## src/rtl/gpio_test_pkg.sv

```systemverilog
// Shared types and helpers for the GPIO walking-one loopback master:
// register type codes, state encoding and address composition.
package gpio_test_pkg;

    typedef enum logic [1:0] {
        TYPE_IN  = 2'b00,
        TYPE_OUT = 2'b01,
        TYPE_OE  = 2'b10
    } xfer_type_e;

    typedef enum logic [3:0] {
        ST_IDLE,
        ST_OE_WR,
        ST_OUT_WR,
        ST_SETTLE,
        ST_IN_RD,
        ST_CHECK,
        ST_REL_OE,
        ST_REL_OUT,
        ST_DONE
    } state_e;

    function automatic logic [31:0] compose_adr(input logic [31:0] base,
                                                input xfer_type_e t,
                                                input logic [3:0] word);
        return base + {25'd0, t, word, 1'b0};
    endfunction

    function automatic int word_count(input int gpio_count);
        return (gpio_count + 15) / 16;
    endfunction

endpackage

```

## src/rtl/wbm_single.sv

```systemverilog
// Single classic-cycle Wishbone transfer engine with an ack timeout.
// Strobe only launches from an idle cycle, so every transfer is followed by a gap.
module wbm_single #(
    parameter int TIMEOUT = 255
) (
    input  logic        clk,
    input  logic        rst_n,
    input  logic        req,
    input  logic        req_we,
    input  logic [31:0] req_adr,
    input  logic [15:0] req_dat,
    output logic        done,
    output logic        timeout,
    output logic [15:0] rdata,
    output logic        bus_cyc,
    output logic        bus_stb,
    output logic        bus_we,
    output logic [1:0]  bus_sel,
    output logic [31:0] bus_adr,
    output logic [15:0] bus_wdata,
    input  logic [15:0] bus_rdata,
    input  logic        bus_ack
);

    localparam int CW = $clog2(TIMEOUT);

    logic          stb_q;
    logic [CW-1:0] tmo_cnt;

    always_ff @(posedge clk or negedge rst_n) begin
        if (!rst_n) begin
            stb_q     <= 1'b0;
            tmo_cnt   <= '0;
            bus_we    <= 1'b0;
            bus_adr   <= '0;
            bus_wdata <= '0;
        end else if (stb_q) begin
            if (bus_ack || tmo_cnt == '0)
                stb_q <= 1'b0;
            else
                tmo_cnt <= tmo_cnt - CW'(1);
        end else if (req && !bus_ack) begin
            // never re-strobe while a late ack from the slave is still high
            stb_q     <= 1'b1;
            tmo_cnt   <= CW'(TIMEOUT - 1);
            bus_we    <= req_we;
            bus_adr   <= req_adr;
            bus_wdata <= req_dat;
        end
    end

    assign bus_cyc = stb_q;
    assign bus_stb = stb_q;
    assign bus_sel = stb_q ? 2'b11 : 2'b00;
    assign done    = stb_q & bus_ack;
    assign timeout = stb_q & ~bus_ack & (tmo_cnt == '0);
    assign rdata   = bus_rdata;

endmodule

```

## src/rtl/gpio_loop_walker.sv

```systemverilog
// Wishbone master running a walking-one loopback test across the GPIO header
// (pin k wired to pin k+H); reports mismatching steps and ack timeouts.
//
// state      | meaning
// -----------+---------------------------------------------------
// ST_IDLE    | waiting for start_i
// ST_OE_WR   | enable lower-half drivers, one word per transfer
// ST_OUT_WR  | drive walking one for the current step
// ST_SETTLE  | let the loopback settle before sampling
// ST_IN_RD   | read all IN words into the capture buffer
// ST_CHECK   | compare capture against {p,p}, advance step
// ST_REL_OE  | release drivers (OE words of 0)
// ST_REL_OUT | clear OUT words
// ST_DONE    | publish done/pass, drop busy
module gpio_loop_walker
    import gpio_test_pkg::*;
#(
    parameter int          GPIO_COUNT = 48,
    parameter logic [31:0] BASE_ADR   = 32'h0,
    parameter int          SETTLE     = 4,
    parameter int          TIMEOUT    = 255
) (
    input  logic        wb_clk_i,
    input  logic        wb_rst_n_i,
    input  logic        start_i,
    output logic        busy_o,
    output logic        done_o,
    output logic        pass_o,
    output logic        timeout_o,
    output logic [15:0] err_count_o,
    output logic [7:0]  first_err_step_o,
    output logic        wbm_cyc_o,
    output logic        wbm_stb_o,
    output logic        wbm_we_o,
    output logic [1:0]  wbm_sel_o,
    output logic [31:0] wbm_adr_o,
    output logic [15:0] wbm_dat_o,
    input  logic [15:0] wbm_dat_i,
    input  logic        wbm_ack_i
);

    localparam int              W         = word_count(GPIO_COUNT);
    localparam int              H         = GPIO_COUNT / 2;
    localparam int              NB        = W * 16;
    localparam int              SCW       = (SETTLE > 1) ? $clog2(SETTLE) : 1;
    localparam logic [NB-1:0]   ONE       = NB'(1);
    localparam logic [NB-1:0]   OE_VEC    = (ONE << H) - ONE;
    localparam logic [NB-1:0]   PIN_MASK  = (ONE << GPIO_COUNT) - ONE;
    localparam logic [4:0]      LAST_WORD = 5'(W - 1);
    localparam logic [7:0]      LAST_STEP = 8'(H - 1);

    state_e         state;
    logic [7:0]     step;
    logic [4:0]     word;
    logic [SCW-1:0] settle_cnt;
    logic [NB-1:0]  capture;

    logic           req, req_we;
    logic [31:0]    req_adr;
    logic [15:0]    req_dat;
    xfer_type_e     xtype;
    int             wbase;
    logic [NB-1:0]  out_vec, expect_vec;
    logic           mismatch, last_word;
    logic           xfer_done, xfer_tmo;
    logic [15:0]    xfer_rdata;

    assign last_word  = (word == LAST_WORD);
    assign out_vec    = ONE << step;
    assign expect_vec = (ONE << step) | (ONE << (step + 8'(H)));
    assign mismatch   = |((capture ^ expect_vec) & PIN_MASK);

    always_comb begin
        req     = 1'b0;
        req_we  = 1'b1;
        xtype   = TYPE_OE;
        req_dat = '0;
        wbase   = int'(word) * 16;
        case (state)
            ST_OE_WR: begin
                req     = 1'b1;
                req_dat = OE_VEC[wbase +: 16];
            end
            ST_OUT_WR: begin
                req     = 1'b1;
                xtype   = TYPE_OUT;
                req_dat = out_vec[wbase +: 16];
            end
            ST_IN_RD: begin
                req    = 1'b1;
                req_we = 1'b0;
                xtype  = TYPE_IN;
            end
            ST_REL_OE: req = 1'b1;
            ST_REL_OUT: begin
                req   = 1'b1;
                xtype = TYPE_OUT;
            end
            default: req = 1'b0;
        endcase
        req_adr = compose_adr(BASE_ADR, xtype, word[3:0]);
    end

    always_ff @(posedge wb_clk_i or negedge wb_rst_n_i) begin
        if (!wb_rst_n_i) begin
            state            <= ST_IDLE;
            step             <= '0;
            word             <= '0;
            settle_cnt       <= '0;
            capture          <= '0;
            busy_o           <= 1'b0;
            done_o           <= 1'b0;
            pass_o           <= 1'b0;
            timeout_o        <= 1'b0;
            err_count_o      <= '0;
            first_err_step_o <= 8'hFF;
        end else if (xfer_tmo) begin
            // abort skips the release phase entirely
            timeout_o <= 1'b1;
            state     <= ST_DONE;
        end else begin
            if (xfer_done)
                word <= last_word ? 5'd0 : word + 5'd1;
            case (state)
                ST_IDLE: if (start_i) begin
                    busy_o           <= 1'b1;
                    done_o           <= 1'b0;
                    pass_o           <= 1'b0;
                    timeout_o        <= 1'b0;
                    err_count_o      <= '0;
                    first_err_step_o <= 8'hFF;
                    step             <= '0;
                    word             <= '0;
                    state            <= ST_OE_WR;
                end
                ST_OE_WR: if (xfer_done && last_word) state <= ST_OUT_WR;
                ST_OUT_WR: if (xfer_done && last_word) begin
                    settle_cnt <= SCW'(SETTLE - 1);
                    state      <= ST_SETTLE;
                end
                ST_SETTLE: begin
                    if (settle_cnt == '0)
                        state <= ST_IN_RD;
                    else
                        settle_cnt <= settle_cnt - SCW'(1);
                end
                ST_IN_RD: if (xfer_done) begin
                    capture[wbase +: 16] <= xfer_rdata;
                    if (last_word) state <= ST_CHECK;
                end
                ST_CHECK: begin
                    if (mismatch) begin
                        if (err_count_o != 16'hFFFF) err_count_o <= err_count_o + 16'd1;
                        if (first_err_step_o == 8'hFF) first_err_step_o <= step;
                    end
                    if (step == LAST_STEP) begin
                        state <= ST_REL_OE;
                    end else begin
                        step  <= step + 8'd1;
                        state <= ST_OUT_WR;
                    end
                end
                ST_REL_OE: if (xfer_done && last_word) state <= ST_REL_OUT;
                ST_REL_OUT: if (xfer_done && last_word) state <= ST_DONE;
                ST_DONE: begin
                    done_o <= 1'b1;
                    pass_o <= (err_count_o == 16'd0) && !timeout_o;
                    busy_o <= 1'b0;
                    state  <= ST_IDLE;
                end
                default: state <= ST_IDLE;
            endcase
        end
    end

    wbm_single #(.TIMEOUT(TIMEOUT)) u_wbm (
        .clk       (wb_clk_i),
        .rst_n     (wb_rst_n_i),
        .req       (req),
        .req_we    (req_we),
        .req_adr   (req_adr),
        .req_dat   (req_dat),
        .done      (xfer_done),
        .timeout   (xfer_tmo),
        .rdata     (xfer_rdata),
        .bus_cyc   (wbm_cyc_o),
        .bus_stb   (wbm_stb_o),
        .bus_we    (wbm_we_o),
        .bus_sel   (wbm_sel_o),
        .bus_adr   (wbm_adr_o),
        .bus_wdata (wbm_dat_o),
        .bus_rdata (wbm_dat_i),
        .bus_ack   (wbm_ack_i)
    );

endmodule
```

## config.mk

```make
export PLATFORM = ihp-sg13g2
export DESIGN_NAME = gpio_loop_walker
export DESIGN_NICKNAME = d
export VERILOG_FILES = /design/src/rtl/gpio_test_pkg.sv /design/src/rtl/wbm_single.sv /design/src/rtl/gpio_loop_walker.sv
export SDC_FILE = /design/constraint.sdc
export NUM_CORES = 1
export LEC_CHECK = 0
export BUFFER_PORTS_ARGS = -buffer_cell sg13g2_buf_2
export CAP_MARGIN = 40
export CORE_MARGIN = 20
export CORE_UTILIZATION = 55
export CTS_CLUSTER_DIAMETER = 30
export CTS_CLUSTER_SIZE = 7
export DETAILED_ROUTE_END_ITERATION = 6
export HOLD_SLACK_MARGIN = 0.03
export PLACE_DENSITY_LB_ADDON = 0.15
export RECOVER_POWER = 25
export REMOVE_ABC_BUFFERS = 1
export SYNTH_ARGS = -nofsm -noshare
export SYNTH_HDL_FRONTEND = slang
export SYNTH_HIERARCHICAL = 1
export SYNTH_SLANG_ARGS = --single-unit
```

## constraint.sdc

```tcl
create_clock -name wb_clk_i -period 1.9 [get_ports wb_clk_i]
set_clock_uncertainty 0.2 [all_clocks]
set_input_delay 0.285 -clock wb_clk_i [delete_from_list [all_inputs] [get_ports wb_clk_i]]
set_output_delay 0.285 -clock wb_clk_i [all_outputs]
set_load 0.1 [all_outputs]
```

## ihp-sg13g2_excerpts/config.mk

```make
# From ihp-sg13g2/config.mk (excerpt)
# The design's config.mk overrides what is set with ?=.
export DONT_USE_CELLS += \
sg13g2_lgcp_1 \
sg13g2_sighold \
sg13g2_slgcp_1 \
sg13g2_dfrbp_2
export IO_PLACER_V ?= Metal2
export IO_PLACER_H ?= Metal3
export MIN_ROUTING_LAYER    ?= Metal2
export MAX_ROUTING_LAYER    ?= Metal5
```

## ihp-sg13g2_excerpts/tech.lef

```lef
# From ihp-sg13g2/lef/sg13g2_tech.lef (excerpt)
LAYER Metal1
  TYPE ROUTING ;
  DIRECTION HORIZONTAL ;
  PITCH 0.42 ;
  WIDTH 0.16 ;
END Metal1
LAYER Metal2
  TYPE ROUTING ;
  DIRECTION VERTICAL ;
  PITCH 0.48 ;
  WIDTH 0.20 ;
END Metal2
LAYER Metal3
  TYPE ROUTING ;
  DIRECTION HORIZONTAL ;
  PITCH 0.42 ;
  WIDTH 0.20 ;
END Metal3
LAYER Metal4
  TYPE ROUTING ;
  DIRECTION VERTICAL ;
  PITCH 0.48 ;
  WIDTH 0.20 ;
END Metal4
LAYER Metal5
  TYPE ROUTING ;
  DIRECTION HORIZONTAL ;
  PITCH 0.42 ;
  WIDTH 0.20 ;
END Metal5
# From ihp-sg13g2/lef/sg13g2_stdcell.lef (excerpt)
SITE CoreSite
  CLASS CORE ;
  SIZE 0.48 BY 3.78 ;
END CoreSite
```

## ihp-sg13g2_excerpts/setRC.tcl

```tcl
# From ihp-sg13g2/setRC.tcl (excerpt)
# Resistance in kohm and capacitance in pF, per um of wire. Final timing uses extracted values instead.
set_layer_rc -layer Metal2 -resistance 2.53519E-03 -capacitance 1.69121E-04
set_layer_rc -layer Metal3 -resistance 1.54329E-03 -capacitance 1.82832E-04
set_layer_rc -layer Metal4 -resistance 6.31424E-04 -capacitance 1.66454E-04
set_layer_rc -layer Metal5 -resistance 6.84051E-04 -capacitance 8.57431E-05
set_wire_rc -signal -resistance 2.07259E-03 -capacitance 1.73072E-04
set_wire_rc -clock -resistance 2.48603E-03 -capacitance 1.44812E-04
```

## ihp-sg13g2_excerpts/cells.lib

```liberty
/* Parts of the Liberty data used for synthesis and timing (excerpt, values as in the source). It
   holds, for a selection of cell families, the type with the most instances after synthesis of run
   1. Some cells of the worst setup path after layout of run 1 are included. Delay tables are given
   for some arcs of that path. Everything else is left out. */
/* ihp-sg13g2/lib/sg13g2_stdcell_typ_1p20V_25C.lib */
library (sg13g2_stdcell_typ_1p20V_25C) {
  delay_model : table_lookup;
  capacitive_load_unit (1,pf);
  leakage_power_unit : "1pW";
  time_unit : "1ns";
  voltage_unit : "1V";
  nom_temperature : 25;
  nom_voltage : 1.2;
  operating_conditions (sg13g2_stdcell_typ_1p20V_25C) {
    process : 1;
    temperature : 25;
    voltage : 1.2;
  }
  lu_table_template (TIMING_DELAY_7x7ds1) {
    variable_1 : input_net_transition;
    variable_2 : total_output_net_capacitance;
  }
  cell (sg13g2_buf_1) {
    area : 7.2576;
    cell_leakage_power : 110.317;
    pin (X) {
      direction : "output";
      function : "A";
      max_capacitance : 0.3;
    }
    pin (A) {
      direction : "input";
      capacitance : 0.00226339;
      rise_capacitance : 0.00229273;
      fall_capacitance : 0.00223405;
    }
  }
  cell (sg13g2_buf_4) {
    area : 14.5152;
    pin (X) {
      direction : "output";
      function : "A";
      max_capacitance : 1.2;
      timing () {
        related_pin : "A";
        timing_sense : positive_unate;
        timing_type : combinational;
        cell_fall (TIMING_DELAY_7x7ds1) {
          index_1 ("0.0186, 0.0966, 0.174, 0.3294, 0.6408, 1.263, 2.5074");
          index_2 ("0.001, 0.0936, 0.156, 0.2592, 0.432, 0.72, 1.2");
          values ( \
            "0.0624446, 0.126646, 0.162059, 0.219971, 0.3164, 0.47678, 0.744084", \
            "0.0998451, 0.165055, 0.200625, 0.258456, 0.354944, 0.515315, 0.782426", \
            "0.124525, 0.191821, 0.227359, 0.285247, 0.381483, 0.541902, 0.809068", \
            "0.159644, 0.231784, 0.267445, 0.325087, 0.421314, 0.581694, 0.848629", \
            "0.206049, 0.287523, 0.324136, 0.381138, 0.476863, 0.636349, 0.903047", \
            "0.260422, 0.356317, 0.393672, 0.451581, 0.546171, 0.704788, 0.970741", \
            "0.316414, 0.433542, 0.476436, 0.536923, 0.632485, 0.792146, 1.05667" \
          );
        }
      }
    }
    pin (A) {
      direction : "input";
      capacitance : 0.00370215;
      rise_capacitance : 0.0038592;
      fall_capacitance : 0.00354511;
    }
  }
  cell (sg13g2_dfrbpq_1) {
    area : 48.9888;
    cell_leakage_power : 510.516;
    pin (Q) {
      direction : "output";
      function : "IQ";
      max_capacitance : 0.3;
    }
    pin (CLK) {
      direction : "input";
      capacitance : 0.00276968;
      rise_capacitance : 0.00296935;
      fall_capacitance : 0.00253673;
    }
    pin (D) {
      direction : "input";
      capacitance : 0.00141962;
      rise_capacitance : 0.00140953;
      fall_capacitance : 0.00142972;
    }
    pin (RESET_B) {
      direction : "input";
      capacitance : 0.00508666;
      rise_capacitance : 0.00509659;
      fall_capacitance : 0.00507838;
    }
    ff (IQ,IQN) {
      clear : "RESET_B'";
      clocked_on : "CLK";
      next_state : "D";
    }
  }
  cell (sg13g2_nand4_1) {
    area : 10.8864;
    pin (Y) {
      direction : "output";
      function : "!(A*B*C*D)";
      max_capacitance : 0.3;
      timing () {
        related_pin : "A";
        timing_sense : negative_unate;
        timing_type : combinational;
        cell_fall (TIMING_DELAY_7x7ds1) {
          index_1 ("0.0186, 0.0966, 0.174, 0.3294, 0.6408, 1.263, 2.5074");
          index_2 ("0.001, 0.0234, 0.039, 0.0648, 0.108, 0.18, 0.3");
          values ( \
            "0.0571422, 0.23621, 0.358715, 0.560983, 0.899797, 1.46363, 2.40448", \
            "0.0832838, 0.269501, 0.392465, 0.595222, 0.934148, 1.49842, 2.43911", \
            "0.101703, 0.302745, 0.426483, 0.629321, 0.968394, 1.53301, 2.47339", \
            "0.128065, 0.362824, 0.492718, 0.69756, 1.03638, 1.60097, 2.54196", \
            "0.166688, 0.458366, 0.607765, 0.829731, 1.17673, 1.74079, 2.68016", \
            "0.222943, 0.598115, 0.783269, 1.04512, 1.43144, 2.02012, 2.9652", \
            "0.306275, 0.798252, 1.03454, 1.36326, 1.83016, 2.50546, 3.51282" \
          );
        }
      }
    }
    pin (A) {
      direction : "input";
      capacitance : 0.00287103;
      rise_capacitance : 0.00290247;
      fall_capacitance : 0.00283958;
    }
    pin (B) {
      direction : "input";
      capacitance : 0.00301034;
      rise_capacitance : 0.00310698;
      fall_capacitance : 0.00291369;
    }
    pin (C) {
      direction : "input";
      capacitance : 0.00302907;
      rise_capacitance : 0.00313842;
      fall_capacitance : 0.00291972;
    }
    pin (D) {
      direction : "input";
      capacitance : 0.00299934;
      rise_capacitance : 0.00312127;
      fall_capacitance : 0.00287742;
    }
  }
  cell (sg13g2_nor2_2) {
    area : 10.8864;
    pin (Y) {
      direction : "output";
      function : "!(A+B)";
      max_capacitance : 0.3;
      timing () {
        related_pin : "A";
        timing_sense : negative_unate;
        timing_type : combinational;
        cell_rise (TIMING_DELAY_7x7ds1) {
          index_1 ("0.0186, 0.0966, 0.174, 0.3294, 0.6408, 1.263, 2.5074");
          index_2 ("0.001, 0.0234, 0.039, 0.0648, 0.108, 0.18, 0.3");
          values ( \
            "0.0393946, 0.106203, 0.15156, 0.226241, 0.351065, 0.55913, 0.905332", \
            "0.0627281, 0.136898, 0.183051, 0.258155, 0.383367, 0.591488, 0.938075", \
            "0.0745904, 0.16073, 0.209575, 0.286174, 0.411712, 0.620061, 0.966714", \
            "0.0886413, 0.198483, 0.254663, 0.338018, 0.468399, 0.678387, 1.02547", \
            "0.103554, 0.253653, 0.325128, 0.424193, 0.570256, 0.792368, 1.14477", \
            "0.12346, 0.326083, 0.422011, 0.551189, 0.728166, 0.984079, 1.36435", \
            "0.151259, 0.4223, 0.551574, 0.725507, 0.961217, 1.27751, 1.72753" \
          );
        }
      }
    }
    pin (A) {
      direction : "input";
      capacitance : 0.00580332;
      rise_capacitance : 0.0057576;
      fall_capacitance : 0.00584904;
    }
    pin (B) {
      direction : "input";
      capacitance : 0.00560432;
      rise_capacitance : 0.00575112;
      fall_capacitance : 0.00545751;
    }
  }
  cell (sg13g2_o21ai_1) {
    area : 9.072;
    cell_leakage_power : 126.64;
    pin (Y) {
      direction : "output";
      function : "!((A1+A2)*B1)";
      max_capacitance : 0.3;
    }
    pin (A1) {
      direction : "input";
      capacitance : 0.00337155;
      rise_capacitance : 0.00346418;
      fall_capacitance : 0.00327892;
    }
    pin (A2) {
      direction : "input";
      capacitance : 0.0033406;
      rise_capacitance : 0.00352754;
      fall_capacitance : 0.00315366;
    }
    pin (B1) {
      direction : "input";
      capacitance : 0.00320963;
      rise_capacitance : 0.00329962;
      fall_capacitance : 0.00311964;
    }
  }
}
```

# == After elaboration in Yosys (flattened, before gate mapping) ==
# Index checks and enable logic that the tools add are counted.
# classes
add_sub_neg,7
n_eq_ne,28
n_shift,6
mux,48
bitwise_logic,8
reduce_logical,29
# op_table
op,n
"1-bit by 8-bit << shifter with 48-bit output, first input constant",2
8-bit two-way mux,8
16-bit one-hot mux with 2 select lines,2
48-bit bitwise mux,1
16-bit two-way mux,3
48-bit bitwise OR,1
48-bit OR reduction,1
"16-bit by 33-bit variable shift with 48-bit output, first input constant",1
16-bit by 33-bit variable part select with 48-bit output,1
48-bit by 10-bit variable part select with 16-bit output,1
"48-bit by 10-bit variable part select with 16-bit output, first input constant",1
48-bit bitwise XOR,1
4-bit two-way mux,9
9-bit negation with 33-bit output,1
4-bit one-hot mux with 8 select lines,1
8-bit one-hot mux with 2 select lines,2
"3-bit by 2-bit inequality test with 1-bit output, second input constant",8
5-bit two-way mux,4
"16-bit by 1-bit adder with 16-bit output, second input constant",1
"4-bit by 3-bit equality test with 1-bit output, second input constant",4
16-bit logical NOT,1
"16-bit inequality test, second input constant",1
"2-bit inequality test, second input constant",8
2-bit nonzero test,6
other kinds (31),57
# word_totals
register_bits,127
input_bits,20
output_inout_bits,81

# == Logic depth before layout (Yosys ltp) ==
# Gate-level depths: netlist of run 1.
# depth
word_depth,7
ltp_mapped,15

# == Hierarchy ==
# The synthesis of run 1 kept the hierarchy.
# modules_own_cells
mod,instances,cells_each,area_per_inst_um2
gpio_loop_walker,1,894,12826.7
wbm_single,1,178,4532.2

# == Worst setup path after synthesis of run 1 ==
# No wires, ideal clock.
# synth_path
path_kind,register to register
startpoint,reg err_count_o[1]
endpoint,reg err_count_o[9]
t_arrival_ps,1858
setup_slack_ps,-287
path_stages_with_launch,11
cell_sequence,dfrbpq_1 buf_2 nand3_1 nor4_2 and3_1 and4_1 nand4_1 buf_2 a21oi_1 a221oi_1 o21ai_1
# synth_via
elab_chain_len,4
elab_cells_between_ends,7
classes_between,add/sub (1); eq/ne (2); mux (3); reduce/logical (1)
# synth_lines
element,line_no,rtl
from (decl),gpio_loop_walker.sv:30,"output logic [15:0] err_count_o,"
from (signal assigned),gpio_loop_walker.sv:153,if (err_count_o != 16'hFFFF) err_count_o <= err_count_o + 16'd1;
16-bit by 1-bit adder with 16-bit output,gpio_loop_walker.sv:153,
16-bit two-way mux,gpio_loop_walker.sv:153,
16-bit two-way mux,gpio_loop_walker.sv:152,if (mismatch) begin
16-bit one-hot mux with 2 select lines,gpio_loop_walker.sv:124,case (state)
# Several ways; a longest one is shown, not always the timed one. The select of a mux whose other input is x is not followed.
# A chain may end at the register's enable or synchronous reset.

# == Final worst setup path of run 1 ==
# layout_path
startpoint,reg step[2]
endpoint,reg err_count_o[8]
# layout_via
elab_chain_len,7
elab_cells_between_ends,8
classes_between,add/sub (1); eq/ne (1); shift (2); bitwise (2); reduce/logical (2)
# layout_lines
element,line_no,rtl
from (decl),gpio_loop_walker.sv:53,logic [7:0] step;
from (signal assigned),gpio_loop_walker.sv:159,step <= step + 8'd1;
8-bit by 5-bit adder with 8-bit output,gpio_loop_walker.sv:70,assign expect_vec = (ONE << step) | (ONE << (step + 8'(H)));
1-bit by 8-bit << shifter with 48-bit output,gpio_loop_walker.sv:70,
48-bit bitwise OR (*),gpio_loop_walker.sv:70,
48-bit bitwise XOR (*),gpio_loop_walker.sv:71,assign mismatch = |((capture ^ expect_vec) & PIN_MASK);
48-bit OR reduction (*),gpio_loop_walker.sv:71,
2-bit inequality test (no source line) (*),-,
5-bit AND reduction (no source line) (*),-,
# Mark *: on every way between the ends. The rest lies on a longest branch, timed or not.

# == Use of the excerpt's cells after synthesis of run 1 ==
# synth_cells_by_type
cell,n,total_area_um2
dfrbpq_1,153,7495.3
o21ai_1,85,771.1
buf_1,81,587.9
nand4_1,47,511.7
buf_4,9,130.6
nor2_2,4,43.5
types not in the excerpt (32),693,7818.9
all cells,1072,17359.0

# == Slew, load and delay along the final worst setup path of run 1 ==
# With extracted wires. A load is pins plus wire; the timer also models wire resistance, so a delay can differ from the table's value at that load.
# layout_launch
path_kind,register to register
launch_clock_arrival_ns,0.3736
# layout_path_arcs
cell,arc,edge_in_out,input_wire_delay_ns,input_slew_ns,fanout,output_load_pF,arc_delay_ns
dfrbpq_2,CLK to Q,rise to fall,0.0000,0.0264,3,0.0166,0.1917
buf_8,A to X,fall to fall,0.0002,0.0383,5,0.0286,0.0820
buf_8,A to X,fall to fall,0.0005,0.0263,2,0.0124,0.0707
nor4_2,A to Y,fall to rise,0.0001,0.0205,3,0.0194,0.2218
buf_2,A to X,rise to rise,0.0005,0.2153,2,0.0096,0.1409
nand3_1,A to Y,rise to fall,0.0002,0.0389,2,0.0108,0.1112
and3_1,B to X,fall to fall,0.0002,0.1103,1,0.0063,0.1208
nor4_2,D to Y,fall to rise,0.0000,0.0333,1,0.0079,0.1087
nand4_1,A to Y,rise to fall,0.0001,0.1276,1,0.0071,0.1431
buf_4,A to X,fall to fall,0.0001,0.1236,2,0.0261,0.1261
nor2_2,A to Y,fall to rise,0.0008,0.0368,1,0.0113,0.0762
buf_8,A to X,rise to rise,0.0001,0.0632,6,0.0364,0.0913
buf_2,A to X,rise to rise,0.0007,0.0323,4,0.0188,0.0898
a21oi_2,A2 to Y,rise to fall,0.0001,0.0484,1,0.0030,0.0557
or4_1,D to X,fall to fall,0.0000,0.0335,1,0.0017,0.1484
# layout_capture
t_arrival_ns,2.1555
required_time_ns,1.9499
setup_slack_ns,-0.2057

==> impl_metrics.tcl, run 1 <==
set metrics [dict create \
    status "complete, but fails checks" \
    violations "fanout limit, setup timing" \
    postRouteAntennaNets 0 \
    coreArea_um2 30800 \
    slew-limit-headroom_pct 85.9 \
    layout_min_cycle_time_ps 2110 \
    fmax_mhz 475 \
    cp_data_required_time_ps 1950 \
    cts-root-buf "buf_8" \
    critPathTopFamily "simple AND/OR/NAND/NOR gates" \
    finalSetupViolCount 24 \
    syn_inst 1072 \
    finalPower_mw 16.9 \
    yosys_warnings 4 \
    hold_path.class "reg2reg" \
    syn-cell-area_um2 17400 \
    wire_per_inst_um 26.4 \
    crit_buf_inv 6 \
    place_area_um2 19500 \
    clock_path_buffers 3 \
    grt_pass1_vias 9184 \
    start_util_pct 56.4 \
    reg2reg_depth 14 \
    nWellTaps 0 \
    cpMostUsedCell "buf_8" \
    hold_ws_ps 92.1 \
    viasPerCell 6.23 \
    dr_total_vias 9110 \
    rsz0062_at_grt "true" \
    finalWirelength_um 38700 \
    cts-htree-levels 5 \
    io_pins 101 \
    avgSynthCellArea_um2 16.2 \
    dr.pass1.iters 4 \
    area.growth.synth_to_final_pct 26.4 \
    cp.arrival_ps 2160 \
    end_kind "flop" \
    crit_start "step[2]" \
    max-cap-violations 0 \
    die_area_um2 47400 \
    finalWorstSetupSlack_ps -206 \
    cts_tree "built" \
    worstPathCellList "buf_8 -> buf_8 -> nor4_2 -> buf_2 -> nand3_1 -> and3_1 -> nor4_2 -> nand4_1 -> buf_4 -> nor2_2 -> buf_8 -> buf_2 -> a21oi_2 -> or4_1" \
    grt_overflow_total 0 \
    crit_path_start_kind "flop" \
    die_width_um 218 \
    place.gp.congestion 0.505 \
    metal3_wirelength_um 17900 \
    crit_cells 14 \
    rows 46 \
    endpoint "err_count_o[8]" \
    drcViolationCount 0 \
    clock_sinks 153 \
    final_common_cell "buf_1" \
    cts_inserted_buffers 49 \
    antennaDiodeCount 0 \
    place_ws_ps -305 \
    crit-reg2reg-launch "step[2]" \
    period_share_pct 111 \
    drv_fanout 1 \
    tightestPinTransition_ps 353 \
    drtIter0Drc 420 \
    grt_pass1_wl_um 60700 \
    r2r_end "err_count_o[8]" \
    critPathKind "reg2reg" \
    reg2reg_slack_ps -210 \
    metal4_length_um 1480 \
    synth_seq_area_share_pct 43.2 \
    hold_viol 0 \
    irDropWorstVdd_v 0.0166 \
    drv_slew 0 \
    grt_max_degree 17 \
    cp_max_fo 6 \
    dp_hpwl_um 29500 \
    power_density_nw_per_um2 771 \
    port_buffers 100 \
    path_clk_slew_ps 30 \
    ys_seq_elements 153 \
    drive_gt1_share_pct 20.8 \
    final_cell_mix "buf_1, buf_2, dfrbpq_1, o21ai_1, mux2_1" \
    clkLatencyLatePin_ps 380 \
    yosysUniqueCellTypes 38 \
    slowest_delay_ps 220 \
    grt_usage_pct 10.8 \
    p_leak_nw 721 \
    num-nets-final 1478 \
    slowest_stage "nor4_2" \
    die_y_um 218 \
    antenna_found_initial 0 \
    drt-metal2-wl_um 19300 \
    finalInstanceArea_um2 21900 \
]
layer usage:
metal   share of wire [%]  track usage [%]
Metal2                 50             25.6
Metal4                3.8            0.509
Metal5              0.098                0
Metal3                 46             18.0
layout make-up:
class / instances / area, um2
fillers: 1444 / 8850
multi-input cells: 735 / 8210
flip-flops and latches: 153 / 7510
repair buffers: 440 / 4210
clock buffers: 49 / 1500
inverters: 53 / 290
tie cells: 26 / 189
clock inverters: 7 / 38.1
sequential cells by signal (all words and copies together), names as in the netlist, 2 cells and up:
signal            flops
state                 4
first_err_step_o      8
settle_cnt            2
err_count_o          16
step                  8
u_wbm/bus_wdata      16
u_wbm/tmo_cnt         8
word                  5
u_wbm/bus_adr        32
capture              48
timing repair:
action,4_1_cts,5_1_grt
resized for setup,41,25
setup buffers,13,18
endpoints found under the hold margin,53,0
hold buffers,18,0
pin swaps,37,30
endpoints found under the setup margin,24,51
worst min path at each step:
| stage | from | to | slack [ps] | cells past startpoint |
|---|---|---|---|---|
| finish | u_wbm/tmo_cnt[7] | u_wbm/tmo_cnt[7] | 90 | 2 |
| global placement | u_wbm/tmo_cnt[7] | u_wbm/tmo_cnt[7] | 80 | 2 |
| detailed placement | u_wbm/tmo_cnt[7] | u_wbm/tmo_cnt[7] | 90 | 2 |
| CTS | u_wbm/tmo_cnt[7] | u_wbm/tmo_cnt[7] | 90 | 2 |
| global route | u_wbm/tmo_cnt[7] | u_wbm/tmo_cnt[7] | 120 | 2 |
| floorplan | u_wbm/tmo_cnt[7] | u_wbm/tmo_cnt[7] | 70 | 2 |
cell usage after synthesis:
cell type | instances | area share, %
mux2_1 | 76 | 7.9
a221oi_1 | 11 | 0.92
nor3_1 | 28 | 1.5
nand3b_1 | 8 | 0.59
and3_1 | 30 | 2.2
or3_1 | 5 | 0.37
nor2b_2 | 2 | 0.15
buf_8 | 15 | 2.0
a21oi_2 | 1 | 0.084
buf_2 | 19 | 0.99
nor2_1 | 64 | 2.7
inv_1 | 52 | 1.6
tielo | 1 | 0.042
or2_1 | 20 | 1.0
dfrbpq_1 | 153 | 43
buf_4 | 9 | 0.75
nand3_1 | 55 | 2.9
and4_1 | 12 | 1.0
inv_2 | 1 | 0.042
nand2b_1 | 13 | 0.68
a22oi_1 | 32 | 2.0
xnor2_1 | 5 | 0.42
nand2_1 | 53 | 2.2
a21oi_1 | 61 | 3.2
nor4_2 | 9 | 1.1
buf_16 | 6 | 1.6
o21ai_1 | 85 | 4.4
and2_2 | 2 | 0.13
xor2_1 | 10 | 0.84
nand4_1 | 47 | 2.9
buf_1 | 81 | 3.4
or4_1 | 13 | 1.1
and2_1 | 28 | 1.5
nor2_2 | 4 | 0.25
nor2b_1 | 16 | 0.84
nor4_1 | 21 | 1.3
mux2_2 | 9 | 1.0
a21o_1 | 15 | 1.1
report_power, final:
part	internal, mW	switching [mW]
registers	5.98	0.578
logic	2.37	4.36
clock network	2.51	1.12
total	10.9	6.06
logic make-up (layout without fill, tap and decap cells):
family / after synthesis / in the layout / share of synthesized area [%]
multiplexers: 85 / 85 / 8.98
AND/OR/NAND/NOR: 430 / 430 / 24.4
buffers and inverters: 183 / 549 / 10.4
AO/OA/AOI/OAI: 205 / 205 / 11.7
XOR/XNOR: 15 / 15 / 1.25
flip-flops: 153 / 153 / 43.2
other: 1 / 26 / 0.0418
metrics by stage:
step           TNS [ps]  cells  util, %
2_1_floorplan   -135490    967        -
3_3_place_gp      -6170   1360     63.4
3_5_place_dp      -6430   1360     63.4
4_1_cts           -3990   1447     70.4
5_1_grt           -7150   1463     71.3
6_report          -4490   1463     71.3
worst reg2reg max path: cells and delay by family (launching register included):
family                 cells  stage delay (ps)
DFF                        1              190
AOI/OAI and AO/OA          1               60
buffers and inverters      6              600
and+or+nand+nor            7              930
Note: power is estimated with default switching activity, not from simulation.
==> inputs of run 2 (changes only) <==
--- a/config.mk
+++ b/config.mk
@@ -8,7 +8,7 @@
 export BUFFER_PORTS_ARGS = -buffer_cell sg13g2_buf_2
 export CAP_MARGIN = 40
 export CORE_MARGIN = 20
-export CORE_UTILIZATION = 55
+export CORE_UTILIZATION = 54
 export CTS_CLUSTER_DIAMETER = 30
 export CTS_CLUSTER_SIZE = 7
 export DETAILED_ROUTE_END_ITERATION = 6
@@ -18,5 +18,4 @@
 export REMOVE_ABC_BUFFERS = 1
 export SYNTH_ARGS = -nofsm -noshare
 export SYNTH_HDL_FRONTEND = slang
-export SYNTH_HIERARCHICAL = 1
 export SYNTH_SLANG_ARGS = --single-unit
==> run 2 against run 1 <==
Against the previous run: the run still ends with fanout limit, setup timing unresolved; critical path depth decreased by 1; synthesized area down 15%; register-to-register slack hardly changed; global-route usage fell by 0.53 points; worst hold slack got worse by 12 ps; non-clock buffer count down 113; fmax shrank 0.41%; synthesized cell count fell by 12%; sequential power shrank 20%; critical path type unchanged; largest cell class unchanged.
==> impl_metrics.tcl, run 2 <==
set metrics [dict create \
    status "complete, but fails checks" \
    violations "fanout limit, setup timing" \
    area.growth.synth_to_final_pct 22.1 \
    drtIter0Drc 445 \
    tightestPinTransition_ps 310 \
    cts_tree "built" \
    synth-compound-area-share_pct 13.1 \
    grt_max_degree 17 \
    cts_inserted_buffers 49 \
    yosysTopAreaCellShare_pct 42.1 \
    fmax_mhz 473 \
    yosysUniqueCellTypes 42 \
    yosys_warnings 1 \
    rsz0062_at_grt "true" \
    dr_total_vias 7450 \
    cts-htree-levels 5 \
    dp.cells 1144 \
    avgSynthCellArea_um2 15.7 \
    endpoint "err_count_o[12]" \
    instances_no_fill 1230 \
    max-cap-violations 0 \
    drcViolationCount 0 \
    hold_path.class "reg2reg" \
    layout_min_cycle_time_ps 2110 \
    period_share_pct 111 \
    slew-limit-headroom_pct 87.6 \
    io_pins 101 \
    hold_ws_ps 79.8 \
    p_leak_nw 675 \
    place_ws_ps -309 \
    die_width_um 205 \
    final_common_cell "buf_1" \
    hold_viol 0 \
    port_buffers 74 \
    drv_fanout 1 \
    rows 43 \
    cp_data_required_time_ps 1940 \
    finalSetupViolCount 24 \
    reg2reg_depth 13 \
    antennaDiodeCount 0 \
    synth.top_cells.by_count "dfrbpq_1, o21ai_1, nand2_1, buf_1, mux2_1" \
    clkLatencyLatePin_ps 370 \
    finalInstanceArea_um2 18000 \
    synth_seq_area_share_pct 42.1 \
    die_area_um2 42200 \
    crit-reg2reg-launch "step[5]" \
    postRouteAntennaNets 0 \
    crit_path_start_kind "flop" \
    cp_max_fo 7 \
    drv_slew 0 \
    netlist_top_cells_area "dfrbpq_1, mux2_1, o21ai_1, nand2_1, buf_8" \
    largest_register_ffs 48 \
    place_area_um2 16000 \
    antenna_found_initial 0 \
    finalWorstSetupSlack_ps -214 \
    synth_mux_area_share_pct 6.87 \
    power_density_nw_per_um2 730 \
    syn-cell-area_um2 14800 \
    syn_inst 941 \
    final_cell_mix "buf_1, dfrbpq_1, o21ai_1, buf_2, nand2_1" \
    r2r_end "err_count_o[12]" \
    grt_pass1_wl_um 49700 \
    clock_path_buffers 3 \
    die_y_um 205 \
    critPathKind "reg2reg" \
    synth-simple-area-share_pct 23.8 \
    grt_overflow_total 0 \
    path_clk_slew_ps 20 \
    synthFlopType "dfrbpq_1" \
    irDropWorstVdd_v 0.0142 \
    synth_top_area_cell "dfrbpq_1" \
    synth_xor_area_share_pct 2.26 \
    top_register "capture" \
    grt_usage_pct 10.3 \
    reg2reg_slack_ps -210 \
    dp_hpwl_um 24700 \
    grt_pass1_vias 7477 \
    wire_per_inst_um 25.9 \
    crit_start "step[5]" \
    num-nets-final 1251 \
    dr.pass1.iters 4 \
    drive_gt1_share_pct 18.0 \
    coreArea_um2 26800 \
    end_kind "flop" \
    final_util_pct 67.2 \
    ys_seq_elements 127 \
    start_util_pct 55.1 \
    cp.arrival_ps 2150 \
    top_regs "capture x48, err_count_o x16, u_wbm.bus_wdata x16" \
    viasPerCell 6.06 \
    synth_comb_area_leader "simple AND/OR/NAND/NOR gates" \
    place.gp.congestion 0.543 \
    clock_sinks 127 \
    nWellTaps 0 \
    yosysMostFrequentCell "dfrbpq_1" \
    finalWirelength_um 31900 \
    cts-root-buf "buf_8" \
]
[run 2: cell types whose count changed in the layout (fill, tap and decap cells not counted), moves of 23 or more]
| cell | previous run | this run |
|---|---|---|
| and3_1 | 30 | 6 |
| nand2b_1 | 13 | 36 |
| nand4_1 | 47 | 20 |
| buf_2 | 149 | 99 |
| nand3_1 | 55 | 28 |
| dfrbpq_1 | 145 | 122 |
| buf_1 | 232 | 189 |
| o21ai_1 | 85 | 108 |
| nand2_1 | 52 | 80 |
[run 2: cells by family after synthesis]
| logic type | count (synthesis) |
|---|---|
| buffers and inverters | 162 |
| and+or+nand+nor | 375 |
| xor gates and xnor gates | 23 |
| muxes | 56 |
| DFF | 127 |
| AOI/OAI and AO/OA | 197 |
| other | 1 |
[run 2: final cells by class]
| cell class | count | area, um2 |
|---|---|---|
| Timing Repair Buffer | 327 | 2990 |
| Fill cell | 1340 | 8790 |
| Inverter | 49 | 267 |
| Multi-Input combinational cell | 651 | 6860 |
| Clock inverter | 1 | 5.44 |
| Clock buffer | 49 | 1500 |
| Tie cell | 26 | 189 |
| Sequential cell | 127 | 6230 |
[run 2: worst max-delay path, cell delays in order, from the launching register on]
cell	delay (ps)
dfrbpq_2	240
buf_8	100
nand4_1	190
nor3_2	140
buf_1	100
a22oi_1	110
xnor2_1	140
nor3_2	90
and4_1	150
and4_2	230
buf_8	100
buf_16	70
o21ai_1	60
o21ai_1	50
[run 2: where the power goes]
group | internal, mW | switching (mW)
registers | 4.80 | 0.455
clock network | 2.49 | 1.03
logic | 1.59 | 2.81
total | 8.89 | 4.29
[run 2: worst min-delay path by stage]
stage	startpoint	end	slack, ps	cells after the start
floorplan	u_wbm.tmo_cnt[7]	u_wbm.tmo_cnt[7]	70	2
global placement	u_wbm.bus_we	u_wbm.bus_we	80	2
detailed placement	u_wbm.bus_we	u_wbm.bus_we	80	2
CTS	u_wbm.bus_we	u_wbm.bus_we	80	2
global route	u_wbm.bus_we	u_wbm.bus_we	110	2
finish	u_wbm.bus_adr[5]	u_wbm.bus_adr[5]	80	2
[run 2: layer usage]
layer,GRT usage (%),wire length [um]
Metal4,0.203,1360
Metal2,25.9,16600
Metal3,16.1,13900
Metal5,0,0
[run 2: repair_timing]
item,CTS,global route
hold buffers,19,0
pin swaps,36,12
gates resized for setup,11,12
endpoints found under the setup margin,24,51
setup buffers,10,7
endpoints found under the hold margin,54,0
[run 2: metrics by stage]
stage	setup TNS (ps)	power [mW]
floorplan	-105870	8.27
global placement	-6750	9.53
detailed placement	-6910	9.58
CTS	-3900	13.1
global route	-7360	13.8
finish	-4490	13.2
==> inputs of run 3 (changes only) <==
==> constraint.sdc (replaced) <==
create_clock -name wb_clk_i -period 1.9 [get_ports wb_clk_i]
set_clock_uncertainty 0.2 [all_clocks]
set_input_delay 0.285 -clock wb_clk_i [delete_from_list [all_inputs] [get_ports wb_clk_i]]
set_output_delay 0.285 -clock wb_clk_i [all_outputs]
set_load 0.02 [all_outputs]
==> run 3 against run 2 <==
Against the previous run: the run still ends with fanout limit, setup timing unresolved; clock power about the same; fmax shrank 2.1%; utilization about the same; power fell by 6.9%; sequential cell count did not move; register-to-register slack got worse by 50 ps; sequential power is essentially flat; non-clock buffer count unchanged; worst setup slack got worse by 46 ps; sequential share of layout area is essentially flat; cell count unchanged; largest power group unchanged.
==> impl_metrics.tcl, run 3 (synthesis results as in run 2) <==
set metrics [dict create \
    place_area_um2 16000 \
    clock_sinks 127 \
    cp.arrival_ps 2210 \
    die_width_um 205 \
    p_leak_nw 674 \
    seqPwrFrac_pct 43.0 \
    drive_gt1_share_pct 17.4 \
    r2r_end "err_count_o[14]" \
    slowest_stage "dfrbpq_2" \
    place.gp.congestion 0.542 \
    clkLatencyLatePin_ps 370 \
    grt_overflow_total 0 \
    tightestPinTransition_ps 327 \
    layout_min_cycle_time_ps 2160 \
    drcViolationCount 0 \
    reg2reg_depth 14 \
    largest_register_ffs 48 \
    irDropWorstVdd_v 0.0218 \
    clock_path_buffers 3 \
    grt_usage_pct 10.2 \
    power_density_nw_per_um2 680 \
    place_ws_ps -315 \
    sw_frac_of_total_pct 27.5 \
    die_area_um2 42200 \
    num-nets-final 1251 \
    worstPathCellList "buf_8 -> nand4_1 -> buf_1 -> nor3_2 -> buf_1 -> a22oi_1 -> xnor2_1 -> nor3_1 -> and4_1 -> and4_2 -> buf_8 -> buf_16 -> o21ai_1 -> nor2b_1" \
    io_pins 101 \
    violations "fanout limit, setup timing" \
    grt_max_degree 17 \
    p_int_mw 8.89 \
    drtIter0Drc 436 \
    dr_total_vias 7675 \
    top_register "capture" \
    wire_per_inst_um 26.1 \
    power_frac_comb_pct 28.5 \
    hold_ws_ps 80.5 \
    crit-reg2reg-launch "step[5]" \
    drv_slew 0 \
    slew-limit-headroom_pct 87.0 \
    area.growth.synth_to_final_pct 22.0 \
    grt_pass1_vias 7586 \
    cp_data_required_time_ps 1950 \
    cp_max_fo 8 \
    finalWirelength_um 32100 \
    antennaDiodeCount 0 \
    rows 43 \
    end_kind "flop" \
    die_y_um 205 \
    hold_viol 0 \
    switching_power_mw 3.38 \
    antenna_found_initial 0 \
    top_regs "capture x48, err_count_o x16, u_wbm.bus_wdata x16" \
    cts-htree-levels 5 \
    finalInstanceArea_um2 18000 \
    slowest_delay_ps 240 \
    reg2reg_slack_ps -260 \
    dp_hpwl_um 24700 \
    final_cell_mix "buf_1, dfrbpq_1, o21ai_1, buf_2, nand2_1" \
    max-cap-violations 0 \
    nWellTaps 0 \
    drv_fanout 1 \
    path_clk_slew_ps 20 \
    period_share_pct 114 \
    start_util_pct 55.1 \
    cts-root-buf "buf_8" \
    finalWorstSetupSlack_ps -260 \
    crit_path_start_kind "flop" \
    crit_buf_inv 5 \
    finalSetupViolCount 24 \
    hold_path.class "reg2reg" \
    fmax_mhz 463 \
    postRouteAntennaNets 0 \
    critPathKind "reg2reg" \
    final_common_cell "buf_1" \
    port_buffers 74 \
    crit_start "step[5]" \
    cts_tree "built" \
    rsz0062_at_grt "true" \
    endpoint "err_count_o[14]" \
    critPathTopFamily "simple AND/OR/NAND/NOR gates" \
    p_clk_share_pct 28.5 \
    grt_pass1_wl_um 49500 \
    viasPerCell 6.24 \
    cts_inserted_buffers 49 \
    coreArea_um2 26800 \
    status "complete, but fails checks" \
    dr.pass1.iters 5 \
    crit_cells 14 \
    fin_setup_tns_ps -5550 \
]
## run 3: routing by layer
layer   up-vias  global-route usage, %  wire [um]  part of all wire [%]
Metal1     3871                      -          -                     -
Metal2     3530                   26.1      16400                    51
Metal3      274                   15.5      14000                    44
Metal4        0                  0.277       1680                   5.2
Metal5        -                      0          0                     0
## run 3: cell type report
cell class / count / area [um2]
inverter: 49 / 267
timing repair buffer: 327 / 3020
tie: 26 / 189
multi-input combinational: 651 / 6830
clock buffer: 49 / 1500
sequential: 127 / 6230
clock inverter: 1 / 5.44
fill: 1342 / 8800
## run 3: timing repair
action | in CTS | in global routing
resized for setup | 8 | 9
pin swaps | 34 | 15
hold endpoints to repair | 54 | 0
hold buffers | 19 | 0
setup buffers | 9 | 7
endpoints found under the setup margin | 24 | 58
## run 3: power by group through the flow
stage,combinational [mW],clock [mW],sequential [mW]
floorplan,2.01,0,5.33
global placement,3.33,0,5.27
detailed placement,3.37,0,5.29
CTS,3.42,3.53,5.27
global route,3.84,3.67,5.35
finish,3.50,3.50,5.27
## run 3: per-stage QoR
| stage | utilization [%] | instances | total power, mW |
|---|---|---|---|
| after floorplan | - | 853 | 7.35 |
| after global placement | 59.6 | 1145 | 8.61 |
| after detailed placement | 59.6 | 1145 | 8.66 |
| after CTS | 66.7 | 1223 | 12.2 |
| after global routing | 67.2 | 1230 | 12.9 |
| final | 67.2 | 1230 | 12.3 |
## run 3: tightest hold or removal path, stage by stage, from the launching register on
cell	delay, ps
dfrbpq_1	170
nand2_1	40
o21ai_1	40
## run 3: how the worst min path moves through the flow
stage	startpoint	endpoint	slack, ps	depth (start not counted)
after global routing	u_wbm.bus_we	u_wbm.bus_we	110	2
after CTS	u_wbm.bus_we	u_wbm.bus_we	80	2
after detailed placement	u_wbm.bus_we	u_wbm.bus_we	80	2
final	u_wbm.bus_adr[5]	u_wbm.bus_adr[5]	80	2
after global placement	u_wbm.bus_we	u_wbm.bus_we	80	2
after floorplan	u_wbm.tmo_cnt[7]	u_wbm.tmo_cnt[7]	70	2
